$ cat config.mk
export PLATFORM = ihp-sg13g2
export DESIGN_NAME = chacha_qr_seq
export DESIGN_NICKNAME = d
export VERILOG_FILES = /design/src/rtl/chacha_qr_seq.sv
export SDC_FILE = /design/constraint.sdc
export NUM_CORES = 1
export LEC_CHECK = 0
export ABC_AREA = 1
export BUFFER_PORTS_ARGS = -buffer_cell sg13g2_buf_2
export CORE_ASPECT_RATIO = 2
export CORE_MARGIN = 22
export CORE_UTILIZATION = 45
export DETAILED_ROUTE_END_ITERATION = 10
export PLACE_DENSITY = 0.74
export SLEW_MARGIN = 20
export SYNTH_ARGS = -nofsm -noshare
export SYNTH_HDL_FRONTEND = slang
export SYNTH_SLANG_ARGS = --single-unit
$ cat constraint.sdc
create_clock -name g_clk -period 15.47 [get_ports g_clk]
set_input_delay 1.547 -clock g_clk [delete_from_list [all_inputs] [get_ports g_clk]]
set_output_delay 1.547 -clock g_clk [all_outputs]
set_load 0.01 [all_outputs]
$ cat src/rtl/chacha_qr_seq.sv
// ChaCha quarter-round sequencer on two independent 32-bit lanes, one lane op per cycle.
// Optional CHACHA_QR_ITER_EN adds in_iter for 1..16 chained passes.
//
// state | meaning
// IDLE  | waiting for in_valid, in_ready high
// RUN   | one schedule step per cycle, r_step = current step
// DONE  | result presented on out_*, waiting for out_ready
module chacha_qr_seq (
  input  logic        g_clk,
  input  logic        g_rst,
  input  logic        in_valid,
  output logic        in_ready,
  input  logic [63:0] in_a,
  input  logic [63:0] in_b,
  input  logic [63:0] in_c,
  input  logic [63:0] in_d,
`ifdef CHACHA_QR_ITER_EN
  input  logic [3:0]  in_iter,
`endif
  output logic        out_valid,
  input  logic        out_ready,
  output logic [63:0] out_a,
  output logic [63:0] out_b,
  output logic [63:0] out_c,
  output logic [63:0] out_d,
  output logic        busy
);

  typedef enum logic [1:0] {S_IDLE = 2'd0, S_RUN = 2'd1, S_DONE = 2'd2} state_t;

  state_t      r_state;
  logic [63:0] r_a, r_b, r_c, r_d;
  logic [2:0]  r_step;
`ifdef CHACHA_QR_ITER_EN
  logic [3:0]  r_pass;
`endif

  logic [63:0] w_x, w_y, w_xor, w_res;
  logic [4:0]  w_op_sel;  // {xr7, xr8, xr12, xr16, add}
  logic        w_last_pass;

  function automatic logic [31:0] f_add32(input logic [31:0] x, input logic [31:0] y);
    return x + y;
  endfunction

  always_comb begin
    w_x = r_a;
    w_y = r_b;
    case (r_step[1:0])
      2'b00:   begin w_x = r_a; w_y = r_b; end
      2'b01:   begin w_x = r_d; w_y = r_a; end
      2'b10:   begin w_x = r_c; w_y = r_d; end
      default: begin w_x = r_b; w_y = r_c; end
    endcase
  end

  always_comb begin
    w_op_sel = 5'b00000;
    if (r_state == S_RUN) begin
      if (!r_step[0]) begin
        w_op_sel[0] = 1'b1;
      end else begin
        case (r_step[2:1])
          2'd0:    w_op_sel[1] = 1'b1;
          2'd1:    w_op_sel[2] = 1'b1;
          2'd2:    w_op_sel[3] = 1'b1;
          default: w_op_sel[4] = 1'b1;
        endcase
      end
    end
  end

  // Lanes are computed separately so no carry crosses bit 31/32.
  assign w_xor = w_x ^ w_y;

  always_comb begin
    w_res = 64'd0;
    case (1'b1)
      w_op_sel[0]: w_res = {f_add32(w_x[63:32], w_y[63:32]), f_add32(w_x[31:0], w_y[31:0])};
      w_op_sel[1]: w_res = {w_xor[47:32], w_xor[63:48], w_xor[15:0], w_xor[31:16]};
      w_op_sel[2]: w_res = {w_xor[51:32], w_xor[63:52], w_xor[19:0], w_xor[31:20]};
      w_op_sel[3]: w_res = {w_xor[55:32], w_xor[63:56], w_xor[23:0], w_xor[31:24]};
      w_op_sel[4]: w_res = {w_xor[56:32], w_xor[63:57], w_xor[24:0], w_xor[31:25]};
      default:     w_res = 64'd0;
    endcase
  end

`ifdef CHACHA_QR_ITER_EN
  assign w_last_pass = (r_pass == 4'd0);
`else
  assign w_last_pass = 1'b1;
`endif

  always_ff @(posedge g_clk or posedge g_rst) begin
    if (g_rst) begin
      r_state   <= S_IDLE;
      r_a       <= 64'd0;
      r_b       <= 64'd0;
      r_c       <= 64'd0;
      r_d       <= 64'd0;
      r_step    <= 3'd0;
`ifdef CHACHA_QR_ITER_EN
      r_pass    <= 4'd0;
`endif
      in_ready  <= 1'b1;
      out_valid <= 1'b0;
      busy      <= 1'b0;
    end else begin
      case (r_state)
        S_IDLE: begin
          if (in_valid) begin
            r_a      <= in_a;
            r_b      <= in_b;
            r_c      <= in_c;
            r_d      <= in_d;
            r_step   <= 3'd0;
`ifdef CHACHA_QR_ITER_EN
            r_pass   <= in_iter;
`endif
            in_ready <= 1'b0;
            busy     <= 1'b1;
            r_state  <= S_RUN;
          end
        end
        S_RUN: begin
          case (r_step[1:0])
            2'b00:   r_a <= w_res;
            2'b01:   r_d <= w_res;
            2'b10:   r_c <= w_res;
            default: r_b <= w_res;
          endcase
          r_step <= r_step + 3'd1;
          if (r_step == 3'd7) begin
            if (w_last_pass) begin
              out_valid <= 1'b1;
              r_state   <= S_DONE;
            end
`ifdef CHACHA_QR_ITER_EN
            else begin
              r_pass <= r_pass - 4'd1;
            end
`endif
          end
        end
        S_DONE: begin
          if (out_ready) begin
            out_valid <= 1'b0;
            in_ready  <= 1'b1;
            busy      <= 1'b0;
            r_state   <= S_IDLE;
          end
        end
        default: r_state <= S_IDLE;
      endcase
    end
  end

  assign out_a = r_a;
  assign out_b = r_b;
  assign out_c = r_c;
  assign out_d = r_d;

endmodule

==> out/results.tsv <==
stage	metric	value	unit
global_routing	grt_pass1_vias	20930	
timing	fmax	0.222	GHz
clock_network	clkTransAtPathRegs	0.03	ns
place	hpwl	98.7	mm
clock_network	clk_latency	0.27	ns
run_status	status	finished, final reports clean	
die	die_y	430	µm
setup_path	crit_fanout	8	
global_routing	antenna_found_initial	0	
timing	timing.slew.headroom	0.746	
timing	rsz0062_at_grt	false	
clock_network	h-tree-depth	3	
timing	fin_crit_sh	0.291	
setup_path	worstPathRequired	15.62	ns
setup_path	reg2reg_depth	41	
die	ios	519	
global_routing	grtUsageTotal	0.145	
routing	ant_nets	0	
die	rows	102	
timing	drv_fanout	0	
routing	routed-via-count	22986	
cells_and_area	antenna_cells	0	
routing	firstDrtPassIters	5	
die	die_w	237	µm
setup_path	end_kind	flip-flop	
setup_path	criticalPathCategory	flip-flop to flip-flop	
cells_and_area	nFillCells	4338	
yosys	synth_warnings	1	
setup_path	r2r-start	r_step[0]	
setup_path	worstReg2RegEnd	out_c[29]	
yosys	seq_area_frac_synth	0.385	
place	numPortBuffers	518	
setup_path	arrival	4.66	ns
clock_network	root_buffer	buf_16	
yosys	synth_fp_nets	2854	
timing	hold_viol_final	0	
setup_path	cpMostUsedCell	nand3_1	
timing	tns	0	ns
routing	remaining_drc_errors	0	
clock_network	cts_hold_buffers	0	
cells_and_area	fin_nets	3465	
clock_network	cts_tree	done	
place	routabilityCongestion	0.637	
yosys	ys_ff_latch	264	
routing	routedWlPerCell	36.1	µm
clock_network	cts_buffers	42	
clock_network	cts.sinks	264	
timing	min_period	4.50	ns
timing	worst_pin_slew	0.637	ns
die	initial_utilization	0.451	
setup_path	slowest_stage	o21ai_1	
routing	drt-initial-drc-count	2627	
clock_network	clock_path_buffers	3	
timing	skew	0.00814	ns
cells_and_area	multi_input_area	0.0164	mm²
die	dieArea	0.102	mm²
die	core_area	0.0744	mm²
cells_and_area	seqCellArea	0.0129	mm²
setup_path	critical_path.max_stage_delay	0.25	ns
die	nWellTaps	0	
timing	slew_viol_final	0	
setup_path	regToRegSetupSlack	10.97	ns
hold_path	min_path_type	flip-flop to flip-flop	
cells_and_area	layout-drive-gt1-share	0.199	
yosys	ys_types	34	
run	cap_violations	0	
yosys	synth_area_per_cell	12.9	µm²
cells_and_area	syn_to_final_growth	20.0	%
setup_path	startpoint	r_step[0]	
routing	totalWireLength	116	mm
yosys	synth_area	0.0336	mm²
setup_path	cp-start-kind	flip-flop	
clock_network	cts_setup_buffers	0	
yosys	synth_cells	2594	
global_routing	grt_max_degree	9	
global_routing	grt_pass1_wl	165	mm
global_routing	overflow	0	
timing	setup_viol	0	
routing	viasPerCell	7.16	
clock_network	post_cts_resized	0	
setup_path	critical_path.endpoint	out_c[29]	
## synth_stat cells
| library cell | number | area share |
|---|---|---|
| or2_1 | 4 | 0.0011 |
| nand2b_1 | 22 | 0.0059 |
| nor2b_2 | 5 | 0.0019 |
| nor4_1 | 4 | 0.0013 |
| xor2_1 | 5 | 0.0022 |
| nor2_1 | 152 | 0.033 |
| nand2_1 | 288 | 0.062 |
| buf_1 | 170 | 0.037 |
| a21o_1 | 4 | 0.0015 |
| xnor2_1 | 16 | 0.0069 |
| nand3_1 | 84 | 0.023 |
| nor3_1 | 15 | 0.0041 |
| dlygate4sd2_1 | 1 | 0.00043 |
| buf_16 | 5 | 0.0068 |
| o21ai_1 | 115 | 0.031 |
| nand3b_1 | 3 | 0.0011 |
| nand4_1 | 8 | 0.0026 |
| buf_8 | 13 | 0.0091 |
| nor2_2 | 7 | 0.0023 |
| a22oi_1 | 451 | 0.15 |
| inv_2 | 15 | 0.0032 |
| and2_1 | 68 | 0.018 |
| a21oi_1 | 328 | 0.089 |
| inv_1 | 339 | 0.055 |
| a221oi_1 | 61 | 0.026 |
| dlygate4sd1_1 | 1 | 0.00043 |
| nor2b_1 | 49 | 0.013 |
| buf_2 | 40 | 0.011 |
| inv_4 | 4 | 0.0013 |
| nand2_2 | 38 | 0.012 |
| and3_1 | 5 | 0.0019 |
| dfrbpq_1 | 264 | 0.39 |
| a21oi_2 | 2 | 0.00086 |
| buf_4 | 8 | 0.0035 |
## routing by layer
| layer | GRT usage | wire length [µm] | vias up |
|---|---|---|---|
| Metal1 | - | - | 10445 |
| Metal2 | 0.368 | 53600 | 10797 |
| Metal3 | 0.202 | 46900 | 1694 |
| Metal4 | 0.0293 | 15100 | 50 |
| Metal5 | 0 | 230 | - |
## worst min path at each step
stage                      to       from  depth (start not counted)
finish              out_valid  out_valid                          2
global route        out_valid  out_valid                          2
CTS                 out_valid  out_valid                          2
detailed placement  out_valid  out_valid                          2
global placement    out_valid  out_valid                          2
floorplan                busy       busy                          2
## layout make-up
cell class | instances | share of cell area
Clock buffer | 49 | 0.0551
Inverter | 358 | 0.0496
Multi-Input combinational cell | 1734 | 0.406
Sequential cell | 264 | 0.321
Timing Repair Buffer | 805 | 0.168
## flip-flops by register name (all words and copies together) (netlist names)
name and flops:
busy 1, in_ready 1, out_a 64, out_b 64, out_c 64, out_d 64, out_valid 1, r_state 2
r_step 3
## per-stage QoR
stage / setup slack, ns / utilization / hold WS [ns] / cell area, µm² / cells
2_1_floorplan: 9.26 / - / 0.304 / 33600 / 2594
3_3_place_gp: 11.25 / 0.512 / 0.294 / 38100 / 3161
3_5_place_dp: 11.10 / 0.512 / 0.294 / 38100 / 3161
4_1_cts: 11.06 / 0.542 / 0.301 / 40300 / 3210
5_1_grt: 10.48 / 0.542 / 0.333 / 40300 / 3210
6_report: 10.97 / 0.542 / 0.305 / 40300 / 3210
## placed cells by master, fill, tap and decap left out, drive strengths merged
cell type	instances
nand3b	3
inv	358
xor2	5
nand4	8
dfrbpq	264
a22oi	451
nor2	159
a221oi	61
nor3	15
nor2b	54
a21oi	330
o21ai	115
buf	854
and3	5
or2	4
nor4	4
nand2b	22
xnor2	16
nand2	326
a21o	4
nand3	84
and2	68
## critical path, delay by kind of cell, from the launching register on
family / cells / cell delay [ns]
flops: 1 / 0.24
xor+xnor: 1 / 0.08
compound gates: 3 / 0.41
buf+inv: 8 / 1.19
simple gates: 29 / 2.45
## logic make-up (layout without fill, tap and decap cells)
logic type      Yosys count  in the layout  share of synthesized area
compound gates          961            961                      0.294
simple gates            752            752                      0.184
flops                   264            264                      0.385
xor+xnor                 21             21                    0.00908
buf+inv                 596           1212                      0.127
Power is left out: the tool's default activity adds up to more than one toggle a clock period on the data nets, which glitch-free logic cannot reach.
